===== src/rtl/ctx_stack.sv =====
// ctx_stack: parametrised return/context stack for the single-cycle CPU.
//
// Each entry holds {pc, saved flags, interrupt tag}. Interrupt pushes (calli)
// save the ALU flags so reti can restore z/c; ordinary calls store zero flags.
// Besides occupancy the block tracks how many interrupt frames are stored,
// a high-water mark, and sticky overflow/underflow flags.
//
// Build option CTX_STACK_WRAP_EN: storage becomes circular with a base
// pointer, and a push into a full stack overwrites the oldest entry instead
// of being dropped.
//
// Ports
//   clk          in   rising-edge clock
//   reset        in   asynchronous active-low reset
//   push         in   save pc_in (+flags_in, tag) this cycle
//   pop          in   remove top entry this cycle
//   intr         in   marks the push as an interrupt frame
//   pc_in        in   return address to save
//   flags_in     in   flags saved on interrupt push
//   clr_err      in   clears sticky oflow/uflow (wins over a same-cycle set)
//   pc_out       out  top-of-stack PC (0 when empty)
//   flags_out    out  top-of-stack saved flags (0 when empty)
//   top_is_intr  out  top entry is an interrupt frame (0 when empty)
//   level        out  current occupancy
//   intr_level   out  interrupt frames currently stored
//   max_level    out  high-water mark of level since reset
//   empty        out  level == 0
//   full         out  level == DEPTH
//   oflow        out  sticky overflow
//   uflow        out  sticky underflow

module ctx_stack #(
   parameter  int ADDR_W = 10,
   parameter  int DEPTH  = 16,
   parameter  int FLAG_W = 2,
   localparam int LVL_W  = $clog2(DEPTH + 1)
) (
   input  logic              clk,
   input  logic              reset,
   input  logic              push,
   input  logic              pop,
   input  logic              intr,
   input  logic [ADDR_W-1:0] pc_in,
   input  logic [FLAG_W-1:0] flags_in,
   input  logic              clr_err,
   output logic [ADDR_W-1:0] pc_out,
   output logic [FLAG_W-1:0] flags_out,
   output logic              top_is_intr,
   output logic [LVL_W-1:0]  level,
   output logic [LVL_W-1:0]  intr_level,
   output logic [LVL_W-1:0]  max_level,
   output logic              empty,
   output logic              full,
   output logic              oflow,
   output logic              uflow
);

   localparam int IDX_W = (DEPTH > 1) ? $clog2(DEPTH) : 1;
   localparam int EW    = ADDR_W + FLAG_W + 1;

   // Entry layout: [EW-1 -: ADDR_W] pc, [FLAG_W:1] flags, [0] interrupt tag
   logic [EW-1:0]    mem_q [DEPTH];

   logic [LVL_W-1:0] level_q, level_d;
   logic [LVL_W-1:0] intr_level_q, intr_level_d;
   logic [LVL_W-1:0] max_level_q, max_level_d;
   logic             oflow_q, oflow_d;
   logic             uflow_q, uflow_d;

   logic             is_empty;
   logic             is_full;
   logic [IDX_W-1:0] push_idx;
   logic [IDX_W-1:0] top_idx;
   logic [EW-1:0]    top_entry;
   logic             top_tag;

   logic             wr_en;
   logic [IDX_W-1:0] wr_idx;
   logic [EW-1:0]    wr_data;

`ifdef CTX_STACK_WRAP_EN
   logic [IDX_W-1:0] base_q, base_d;
   logic             oldest_tag;

   // (b + off) mod DEPTH; b < DEPTH and off <= DEPTH, so one subtraction suffices
   function automatic logic [IDX_W-1:0] wrap_idx(input logic [IDX_W-1:0] b,
                                                 input logic [LVL_W-1:0] off);
      int s;
      s = int'(b) + int'(off);
      if (s >= DEPTH) s = s - DEPTH;
      return IDX_W'(s);
   endfunction

   assign push_idx   = wrap_idx(base_q, level_q);
   // level_q - 1 underflows when empty; top_entry is masked in that case
   assign top_idx    = wrap_idx(base_q, level_q - 1'b1);
   assign oldest_tag = mem_q[base_q][0];
`else
   assign push_idx   = IDX_W'(level_q);
   assign top_idx    = IDX_W'(level_q - 1'b1);
`endif

   assign is_empty  = (level_q == '0);
   assign is_full   = (level_q == LVL_W'(DEPTH));
   assign top_entry = is_empty ? '0 : mem_q[top_idx];
   assign top_tag   = top_entry[0];

   always_comb begin
      level_d      = level_q;
      intr_level_d = intr_level_q;
      oflow_d      = oflow_q;
      uflow_d      = uflow_q;
      wr_en        = 1'b0;
      wr_idx       = push_idx;
      wr_data      = {pc_in, (intr ? flags_in : {FLAG_W{1'b0}}), intr};
`ifdef CTX_STACK_WRAP_EN
      base_d       = base_q;
`endif

      // push&pop on an empty stack degenerates to a plain push
      if (push && (!pop || is_empty)) begin
         if (!is_full) begin
            wr_en        = 1'b1;
            wr_idx       = push_idx;
            level_d      = level_q + 1'b1;
            intr_level_d = intr_level_q + LVL_W'(intr);
         end else begin
            oflow_d = 1'b1;
`ifdef CTX_STACK_WRAP_EN
            // Oldest slot is reused; the base advances so level stays DEPTH
            wr_en        = 1'b1;
            wr_idx       = base_q;
            base_d       = wrap_idx(base_q, LVL_W'(1));
            intr_level_d = intr_level_q - LVL_W'(oldest_tag) + LVL_W'(intr);
`endif
         end
      end else if (push && pop) begin
         wr_en        = 1'b1;
         wr_idx       = top_idx;
         intr_level_d = intr_level_q + LVL_W'(intr) - LVL_W'(top_tag);
      end else if (pop) begin
         if (is_empty) begin
            uflow_d = 1'b1;
         end else begin
            level_d      = level_q - 1'b1;
            // the stored tag, not the intr input, decides the frame type
            intr_level_d = intr_level_q - LVL_W'(top_tag);
         end
      end

      if (clr_err) begin
         oflow_d = 1'b0;
         uflow_d = 1'b0;
      end

      max_level_d = (level_d > max_level_q) ? level_d : max_level_q;
   end

   always_ff @(posedge clk or negedge reset) begin
      if (!reset) begin
         level_q      <= '0;
         intr_level_q <= '0;
         max_level_q  <= '0;
         oflow_q      <= 1'b0;
         uflow_q      <= 1'b0;
`ifdef CTX_STACK_WRAP_EN
         base_q       <= '0;
`endif
      end else begin
         level_q      <= level_d;
         intr_level_q <= intr_level_d;
         max_level_q  <= max_level_d;
         oflow_q      <= oflow_d;
         uflow_q      <= uflow_d;
`ifdef CTX_STACK_WRAP_EN
         base_q       <= base_d;
`endif
      end
   end

   // Storage is not reset; entries beyond level are never observed
   always_ff @(posedge clk) begin
      if (wr_en) mem_q[wr_idx] <= wr_data;
   end

   assign pc_out      = top_entry[EW-1 -: ADDR_W];
   assign flags_out   = top_entry[FLAG_W:1];
   assign top_is_intr = top_entry[0];
   assign level       = level_q;
   assign intr_level  = intr_level_q;
   assign max_level   = max_level_q;
   assign empty       = is_empty;
   assign full        = is_full;
   assign oflow       = oflow_q;
   assign uflow       = uflow_q;

endmodule


===== config.mk =====
export PLATFORM = asap7
export DESIGN_NAME = ctx_stack
export DESIGN_NICKNAME = d
export VERILOG_FILES = /design/src/rtl/ctx_stack.sv
export SDC_FILE = /design/constraint.sdc
export NUM_CORES = 1
export LEC_CHECK = 0
export BUFFER_PORTS_ARGS = -buffer_cell BUFx4_ASAP7_75t_R
export CAP_MARGIN = 20
export CORE_MARGIN = 0.75
export CORE_UTILIZATION = 55
export CORNER = BC
export CTS_BUF_LIST = BUFx8_ASAP7_75t_R
export DETAILED_ROUTE_END_ITERATION = 12
export PLACE_DENSITY = 0.77
export SETUP_SLACK_MARGIN = 5.0
export SLEW_MARGIN = 30
export SYNTH_ARGS = -nofsm -noshare
export SYNTH_HDL_FRONTEND = slang
export SYNTH_SLANG_ARGS = --single-unit

===== constraint.sdc =====
# times in ps, capacitances in fF
create_clock -name clk -period 292 [get_ports clk]
set_clock_uncertainty 15 [all_clocks]
set_input_delay 43.8 -clock clk [delete_from_list [all_inputs] [get_ports clk]]
set_output_delay 43.8 -clock clk [all_outputs]
set_load 1 [all_outputs]

==> qor.yml, run 1 <==
outcome:
  status: "complete, but fails checks"
  violations: "setup timing"
flow_run:
  max_cap_viol_count: 0
sta:
  period_share_pct: 119
  worst_slack_ps: -54.7
  fin_crit_ps: 347
  setup_tns_ps: -2973
  worstMarginPinSlew_ps: 64.6
  setup_viol: 177
  slew_headroom_pct: 79.8
  grt_setup_unrepaired: "true"
  report.final.slew_viol_count: 0
  max_freq_mhz: 2880
  hold_ws_ps: 1.08
  hold_viol_final: 0
critical_path:
  required_ps: 233
  startpoint: "level[0]$_DFF_PN0_"
  max_stage_delay_ps: 45
  critPathTopFamily: "buffers and inverters"
  arrival_ps: 288
  cp_num_buf_inv: 4
  cp-start-kind: "flop"
  setup.worst_path.class: "reg2out"
  crit_path_end: "pc_out[6]"
  cp_num_cells: 10
  slowest_stage: "DFFASRHQNx1"
  crit_fanout: 14
  worstReg2RegStart: "level[2]$_DFF_PN0_"
  r2r_cells: 12
  reg2reg_to: "max_level[1]$_DFFE_PN0N_"
  reg2reg_slack_ps: -26
  cp_common_cell: "BUFx6f"
  cp-end-kind: "output pin"
  cp_cell_sequence: "BUFx3, BUFx6f, NAND2x1, BUFx6f, OA22x2, OA211x2, OR3x1, OA21x2, NOR2x1, BUFx4f"
clocking:
  cts-root-buf: "BUFx8"
  htree_levels: 1
  cts_tree: "built"
  clock_sinks: 225
  numCtsBuffers: 26
  clock_path_buffers: 3
  clkTransAtPathRegs_ps: 13
  clock_latency_ps: 65
synth:
  seq_area_frac_synth_pct: 42.4
  yosysUniqueCellTypes: 43
  synth_top_area_share_pct: 38.3
  synthFlopType: "DFFHQNx1"
  yosys.area.top_type: "DFFHQNx1"
  synth_cells: 1187
  ys_ff_latch: 225
  synth_area_sq_um: 158
  synthArstFlopShare_pct: 7.56
  syn_avg_cell_area_sq_um: 0.133
  synth.area.top_cells: "DFFHQNx1, AO21x1, OA21x2"
  ys_warn_count: 1
finish:
  drive_gt1_share_pct: 50.6
  syn_to_final_growth_pct: 25.4
  antennaDiodeCount: 0
  nets: 1379
pwr:
  p_per_area_nw_per_um2: 36600
  leakage_nw: 138
  ir_drop_uv: 9950
detailed_routing:
  routed-via-count: 12200
  wirelength_um: 4160
  ant_nets: 0
  routed_via_density: 8.12
  drtIter0Drc: 328
  drtPass1Iterations: 4
  wl_per_cell_um: 2.77
  drc: 0
floorplan:
  rows: 62
  initial_core_util_pct: 55.9
  fp.dieArea_sq_um: 341
  die_w_um: 18.5
  core_area_sq_um: 283
  io_pins: 50
  die_y_um: 18.5
placed_design:
  place.gp.congestion: 0.573
  portBuffers: 49
  hpwl_um: 2380
grt:
  grt.total_usage_pct: 12.4
  grt_pass1_vias: 10034
  grt_remaining_overflow: 0
  grt_max_degree: 23
  grt_pass1_wl_um: 5430
min_path:
  hold_class: "in2reg"
==> report_power, final <==
part	internal (mW)	leakage [nW]	switching, mW
logic	2.15	100	1.43
clock network	0.506	5.23	0.427
registers	2.21	32.4	0.540
==> timing repair <==
| action | 4_1_cts | 5_1_grt |
|---|---|---|
| endpoints found under the setup margin | 27 | 207 |
| hold endpoints to repair | 179 | 0 |
| hold buffers | 16 | 0 |
| setup buffers | 25 | 21 |
| cloned | 2 | 27 |
| gates resized for setup | 74 | 204 |
| pin swaps | 49 | 36 |
==> layout make-up <==
cell class | count | area (sq um)
Inverter | 32 | 1.56
Clock inverter | 13 | 0.919
Clock buffer | 32 | 5.60
Tie cell | 17 | 0.744
Fill cell | 1227 | 84.6
Sequential cell | 225 | 67.1
Timing Repair Buffer | 230 | 27.1
Tap cell | 124 | 3.62
Multi-Input combinational cell | 829 | 91.7
==> worst min path at each step <==
stage	from	end	cells past startpoint
CTS	clr_err	oflow$_DFFE_PN0P_	4
global route	clr_err	oflow$_DFFE_PN0P_	4
floorplan	reset	intr_level[0]$_DFFE_PN0P_	0
finish	clr_err	oflow$_DFFE_PN0P_	4
detailed placement	mem_q[5][5]$_DFFE_PP_	mem_q[5][5]$_DFFE_PP_	1
global placement	mem_q[5][5]$_DFFE_PP_	mem_q[5][5]$_DFFE_PP_	1
==> layer usage <==
layer | global-route usage, % | vias up | routed length [um] | part of all wire (%)
M7 | 0 | - | 1 | 0.024
M6 | 0 | 2 | 0 | 0
M5 | 2.34 | 2 | 86 | 2.1
M4 | 2.88 | 102 | 626 | 15
M3 | 25.2 | 1058 | 2070 | 50
M2 | 30.2 | 6614 | 1380 | 33
M1 | - | 4422 | - | -
==> cell families (layout without fill, tap and decap cells) <==
| logic type | Yosys count | count (layout) | share of synthesized area (%) |
|---|---|---|---|
| AO/OA/AOI/OAI | 416 | 416 | 27.9 |
| XOR/XNOR | 9 | 9 | 0.922 |
| adder cells (fa/ha/maj) | 1 | 1 | 0.0830 |
| buffers and inverters | 134 | 307 | 5.82 |
| flip-flops | 225 | 225 | 42.4 |
| other | 1 | 17 | 0.0277 |
| AND/OR/NAND/NOR | 401 | 403 | 22.8 |
==> flip-flops by register name, summed over array words and instances (netlist names) <==
| register | cells |
|---|---|
| oflow | 1 |
| mem_q | 208 |
| intr_level | 5 |
| max_level | 5 |
| level | 5 |
| uflow | 1 |
==> synthesized netlist by cell type (2+ instances only) <==
library cell  instances
AND2x2               64
AND3x1               31
AND4x1                2
AO21x1              185
AO221x1               5
AO22x1                7
AO31x2                3
AO32x1                5
AOI211x1              3
AOI21x1              19
BUFx2                90
BUFx3                 9
BUFx6f                2
DFFASRHQNx1          17
DFFHQNx1            208
INVx1                31
NAND2x1             108
NAND2x2               5
NAND3x1               4
NOR2x1              135
OA211x2              23
OA21x2              116
OA222x2              19
OA22x2               19
OAI21x1               5
OAI22x1               3
OR2x2                14
OR3x1                20
OR4x1                14
XNOR2x2               8
==> worst register-to-register path: cells and delay by family, from the launching register on <==
kind / cells / stage delay, ps
AO/OA/AOI/OAI: 4 / 88
buffers and inverters: 4 / 65
flip-flops: 1 / 54
AND/OR/NAND/NOR: 4 / 83
==> per-stage QoR <==
stage          util (%)  instance area, sq um  worst slack, ps  std cells  total power, mW
5_1_grt            70.1                   198            -57.9       1502             7.44
4_1_cts            64.6                   183            -46.7       1455             6.80
6_report           70.1                   198            -54.7       1502             7.27
2_1_floorplan         -                   159             6.06       1203             5.08
3_5_place_dp       59.9                   170            -2.03       1367             5.66
3_3_place_gp       59.9                   170             1.10       1367             5.64
==> cells in the final DEF (no fill, tap or decap), drive strengths merged, types with 23 or more instances in the layout <==
master,count
BUF,262
DFFHQN,208
AO21,186
NOR2,136
OA21,116
NAND2,113
AND2,67
INV,44
AND3,31
OA211,23
No activity file was read; power rests on OpenSTA's default activity.
==> inputs of run 2 (changes only) <==
Settings changed: CTS_CLUSTER_DIAMETER from default to 25, HOLD_SLACK_MARGIN from default to 2.0.
==> run 2 against run 1 <==
Compared with the run above: the flow still finishes with violations (setup timing); first-iteration DRC count decreased by 8.8%; worst setup slack gained 0.57 ps; register-to-register slack is essentially flat; worst hold slack improved by 3.8 ps; clock power is essentially flat; sequential share of layout area hardly changed; largest power group unchanged; highest routed layer is now M6.
==> qor.yml, run 2 (synthesis results as in run 1) <==
sta:
  hold_viol_final: 0
  slew_headroom_pct: 80.1
  worst_slack_ps: -54.1
  max_freq_mhz: 2890
  setup_viol: 178
  period_share_pct: 119
  worstMarginPinSlew_ps: 63.6
  grt_setup_unrepaired: "true"
  fin_crit_ps: 346
  setup_tns_ps: -2976
  report.final.slew_viol_count: 0
floorplan:
  die_y_um: 18.5
  core_area_sq_um: 283
  io_pins: 50
  die_w_um: 18.5
  fp.dieArea_sq_um: 341
  initial_core_util_pct: 55.9
  rows: 62
detailed_routing:
  routed_via_density: 8.10
  route.m3.wl_um: 2070
  wl_m4_um: 627
  drtIter0Drc: 299
  wl_m2_um: 1380
  ant_nets: 0
  wl_per_cell_um: 2.77
  routed-via-count: 12181
  drtPass1Iterations: 4
  drc: 0
  wirelength_um: 4160
pwr:
  leakage_nw: 138
  ir_drop_uv: 9940
  p_per_area_nw_per_um2: 36600
clocking:
  numCtsBuffers: 26
  cts_tree: "built"
  cts-root-buf: "BUFx8"
  clock_path_buffers: 3
  clkTransAtPathRegs_ps: 13
  htree_levels: 1
  clock_sinks: 225
  clock_latency_ps: 65
finish:
  layout_common_cells: "DFFHQNx1, AO21x1, OA21x2"
  drive_gt1_share_pct: 50.6
  antennaDiodeCount: 0
  largest_register_ffs: 208
  syn_to_final_growth_pct: 25.5
  regMostFlops: "mem_q"
  utilization_pct: 70.1
  mostFrequentLayoutCell: "DFFHQNx1"
  nets: 1380
  stdcell_area_sq_um: 198
  n_fill_cell: 1227
grt:
  grt_remaining_overflow: 0
  grt_max_degree: 23
  grt_pass1_wl_um: 5430
  grt_pass1_vias: 10046
  grt.total_usage_pct: 12.4
critical_path:
  cp-start-kind: "flop"
  setup.worst_path.class: "reg2out"
  crit_fanout: 14
  arrival_ps: 287
  required_ps: 233
  cp-end-kind: "output pin"
  r2r_cells: 12
placed_design:
  hpwl_um: 2380
  place_area_sq_um: 170
  place.gp.congestion: 0.573
  portBuffers: 49
  pre_cts_slack_ps: -2.03
outcome:
  status: "complete, but fails checks"
  violations: "setup timing"
min_path:
  hold_class: "in2reg"
  holdPathStages: 4
flow_run:
  max_cap_viol_count: 0
## run 2: power by group
part | internal [mW] | switching (mW) | total (mW)
Clock | 0.506 | 0.426 | 0.933
Sequential | 2.21 | 0.539 | 2.75
Combinational | 2.15 | 1.43 | 3.58
## run 2: final cells by class
cell class / count / area (sq um) / share of cell area (%)
Multi-Input combinational cell: 829 / 91.7 / 46.2
Timing Repair Buffer: 231 / 27.2 / 13.7
Clock inverter: 13 / 0.919 / 0.463
Sequential cell: 225 / 67.1 / 33.8
Tie cell: 17 / 0.744 / 0.375
Tap cell: 124 / 3.62 / 1.82
Clock buffer: 32 / 5.60 / 2.82
Inverter: 32 / 1.56 / 0.786
## run 2: through the flow
stage,instances,hold WS (ps),power [mW]
4_1_cts,1456,3.90,6.80
2_1_floorplan,1203,11.9,5.08
3_5_place_dp,1367,21.2,5.66
5_1_grt,1503,3.26,7.45
3_3_place_gp,1367,21.2,5.64
6_report,1503,4.89,7.26
## run 2: final timing paths
path / start / endpoint / slack [ps]
worst max-delay path: level[0]$_DFF_PN0_ / pc_out[6] / -54
worst min-delay path: pc_in[1] / mem_q[5][4]$_DFFE_PP_ / 5
worst max register to register: level[2]$_DFF_PN0_ / max_level[1]$_DFFE_PN0N_ / -25
worst min register to register: mem_q[5][5]$_DFFE_PP_ / mem_q[5][5]$_DFFE_PP_ / 21
max in group asynchronous: reset / intr_level[2]$_DFFE_PN0P_ / 237
min in group asynchronous: reset / max_level[0]$_DFFE_PN0N_ / 10
## run 2: metal layers
metal	part of all wire (%)	vias up	global-route usage (%)
M4	15	99	2.88
M2	33	6616	30.2
M6	0.072	0	0
M5	2.1	4	2.34
M7	0	-	0
M1	-	4425	-
M3	50	1037	25.2
## run 2: worst max-delay path, stage by stage (launching register included)
cell,delay (ps)
DFFASRHQNx1,45
BUFx3,19
BUFx6f,14
NAND2x1,14
BUFx6f,20
OA22x2,23
OA211x2,26
OR3x1,21
OA21x2,13
NOR2x1,9
BUFx4f,13
## run 2: timing repair
action | in CTS | in global routing
gates cloned | 2 | 27
pin swaps | 49 | 36
endpoints found under the hold margin | 179 | 0
setup endpoints to repair | 27 | 207
setup buffers | 25 | 21
gates resized for setup | 74 | 204
hold buffers | 17 | 0
==> inputs of run 3 (changes only) <==
Settings changed: ABC_AREA from default to 1.
==> run 3 against run 2 <==
Compared with the run above: total power up 9.4%; count of clock-buffer cells in the layout down 1; critical endpoint is now pc_out[0]; die area up 4.7%; combinational power up 25%; flip-flop and latch count unchanged; the flow still finishes with violations (setup timing).
==> qor.yml, run 3 <==
clocking:
  clock_sinks: 225
  numCtsBuffers: 26
  htree_levels: 1
  clock_path_buffers: 3
  clock_latency_ps: 64
  clkTransAtPathRegs_ps: 14
  cts_tree: "built"
  cts-root-buf: "BUFx8"
synth:
  synthFlopType: "DFFHQNx1"
  yosysUniqueCellTypes: 36
  synth_top_area_share_pct: 36.5
  synth_adder_area_share_pct: 0
  synth_cells: 1255
  synthArstFlopShare_pct: 7.56
  synth_compound_area_share_pct: 30.0
  synth_comb_area_leader: "compound AO/OA/AOI/OAI gates"
  synthMostInstantiatedCell: "DFFHQNx1"
  seq_area_frac_synth_pct: 40.4
  ys_ff_latch: 225
  synth_area_sq_um: 166
  yosys.area.top_type: "DFFHQNx1"
  synth-xor-area-share_pct: 0.965
  ys_warn_count: 1
  netlist_top_cells_count: "DFFHQNx1, NAND2x1, OA21x2, INVx1, NOR2x1"
  yosys.area_share.simple_pct: 21.1
  syn_avg_cell_area_sq_um: 0.132
  synth.area.top_cells: "DFFHQNx1, OA21x2, NAND2x1"
finish:
  nets: 1482
  regArea_sq_um: 67.1
  drive_gt1_share_pct: 40.5
  largest_register_ffs: 208
  n_fill_cell: 1453
  regMostFlops: "mem_q"
  multi_input_area_sq_um: 88.4
  syn_to_final_growth_pct: 20.0
  antennaDiodeCount: 0
  mostFrequentLayoutCell: "DFFHQNx1"
  layout_common_cells: "DFFHQNx1, OA21x2, NAND2x1"
placed_design:
  hpwl_um: 2640
  portBuffers: 49
  pre_cts_slack_ps: 0.0183
  place.gp.congestion: 0.575
floorplan:
  rows: 64
  die_w_um: 18.9
  initial_core_util_pct: 55.5
  core_area_sq_um: 300
  fp.dieArea_sq_um: 357
  io_pins: 50
  die_y_um: 18.9
sta:
  max_freq_mhz: 2860
  period_share_pct: 120
  worst_slack_ps: -57.2
  setup_tns_ps: -5501
  setup_viol: 231
  report.final.slew_viol_count: 0
  grt_setup_unrepaired: "true"
  fin_crit_ps: 349
  worstMarginPinSlew_ps: 86.3
  hold_viol_final: 0
  slew_headroom_pct: 73.0
critical_path:
  cp_num_buf_inv: 6
  arrival_ps: 290
  required_ps: 233
  worstReg2RegStart: "level[1]$_DFF_PN0_"
  crit_fanout: 9
  cp_common_cell: "BUFx6f"
  r2r_cells: 18
  max_stage_delay_ps: 47
  reg2reg_slack_ps: -32
  setup.worst_path.class: "reg2out"
  reg2reg_to: "intr_level[3]$_DFFE_PN0P_"
  cp_cell_sequence: "BUFx6f, BUFx3, BUFx6f, AND2x4, NAND2x2, NAND2x1, BUFx6f, BUFx3, AO221x1, AOI21x1, BUFx4f"
  critPathTopFamily: "buffers and inverters"
  cp-end-kind: "output pin"
  cp-start-kind: "flop"
  slowest_stage: "DFFASRHQNx1"
pwr:
  leakage_nw: 130
  ir_drop_uv: 10200
  p_per_area_nw_per_um2: 39800
detailed_routing:
  routed-via-count: 12538
  wl_per_cell_um: 2.62
  routed_via_density: 7.81
  wl_m2_um: 1430
  wl_m4_um: 662
  highest_layer: "M5"
  drc: 0
  wirelength_um: 4210
  drtPass1Iterations: 4
  route.m3.wl_um: 2030
  ant_nets: 0
  drtIter0Drc: 277
outcome:
  violations: "setup timing"
  status: "complete, but fails checks"
flow_run:
  max_cap_viol_count: 0
min_path:
  min-delay-start: "pc_in[9]"
  min_to: "mem_q[5][12]$_DFFE_PP_"
  holdPathStages: 3
  hold_class: "in2reg"
grt:
  grt_pass1_vias: 10707
  grt.total_usage_pct: 12.9
  grt_pass1_wl_um: 5830
  grt_max_degree: 18
  grt_remaining_overflow: 0
[run 3: cell types whose count changed after synthesis, moves of 17 or more]
| cell | before | now |
|---|---|---|
| NOR2x1 | 135 | 115 |
| OAI21x1 | 5 | 33 |
| OA222x2 | 19 | 0 |
| AND3x1 | 31 | 4 |
| OR3x1 | 20 | 0 |
| OA21x2 | 116 | 172 |
| BUFx2 | 90 | 50 |
| AND2x2 | 64 | 11 |
| AOI22x1 | 1 | 18 |
| NAND2x1 | 108 | 189 |
| AO21x1 | 185 | 89 |
| AO22x1 | 7 | 31 |
| INVx1 | 31 | 115 |
[run 3: layer usage]
metal	track usage, %	vias up
M7	0	-
M6	0	0
M5	2.06	0
M4	2.53	90
M3	26.3	1001
M2	31.4	6862
M1	-	4585
[run 3: worst max-delay path by stage]
stage / slack, ps / cells past startpoint / start / end
after floorplan: 7 / 10 / level[0]$_DFF_PN0_ / pc_out[2]
after global placement: 3 / 8 / level[1]$_DFF_PN0_ / pc_out[4]
after detailed placement: 0.02 / 12 / level[1]$_DFF_PN0_ / intr_level[3]$_DFFE_PN0P_
after CTS: -55 / 10 / level[2]$_DFF_PN0_ / flags_out[0]
after global routing: -65 / 11 / level[1]$_DFF_PN0_ / flags_out[0]
final: -57 / 11 / level[1]$_DFF_PN0_ / pc_out[0]
[run 3: power by group]
group	leakage [nW]	switching [mW]	internal, mW
combinational	92.4	2.07	2.40
sequential	32.5	0.375	2.19
clock	5.05	0.424	0.490
total	130	2.87	5.08
[run 3: worst reg2reg max path: stages, from the launching register on]
cell         delay, ps
DFFASRHQNx1         47
BUFx6f              19
BUFx6f              14
AOI21x1             16
INVx1               13
NAND2x1             17
BUFx6f              18
BUFx6f              14
BUFx3               13
BUFx6f              11
AOI21x1              7
OAI21x1             12
AOI21x1             10
BUFx3               17
NAND3x2             12
NOR2x2              12
XOR2x2              26
AOI21x1              9
NOR2x1               7
[run 3: kinds of logic (layout without fill, tap and decap cells)]
kind of cell	Yosys count	count (layout)
buf+inv	202	409
other cells	1	17
xor+xnor	10	10
simple gates	366	366
flops	225	225
compound gates	451	451
[run 3: layout make-up]
class	count	area share, %
multi-input cells	827	44.3
flip-flops and latches	225	33.6
repair buffers	248	14.0
clock buffers	31	2.72
inverters	119	2.72
well taps	128	1.87
clock inverters	11	0.417
tie cells	17	0.373
[run 3: metrics by stage]
stage	area (sq um)	cells	util (%)	power, mW	hold slack [ps]
finish	200	1606	66.6	7.95	5.13
global route	200	1606	66.6	8.16	2.47
CTS	193	1569	64.6	7.73	2.51
detailed placement	181	1474	60.3	6.51	23.2
global placement	181	1474	60.3	6.49	23.0
floorplan	167	1271	-	5.65	11.9
[run 3: what timing repair did]
| action | in CTS | in global routing |
|---|---|---|
| endpoints found under the setup margin | 35 | 229 |
| endpoints found under the hold margin | 131 | 0 |
| hold buffers | 17 | 0 |
| setup buffers | 32 | 15 |
| gates cloned | 5 | 24 |
| gates resized for setup | 57 | 86 |
| pin swaps | 42 | 37 |
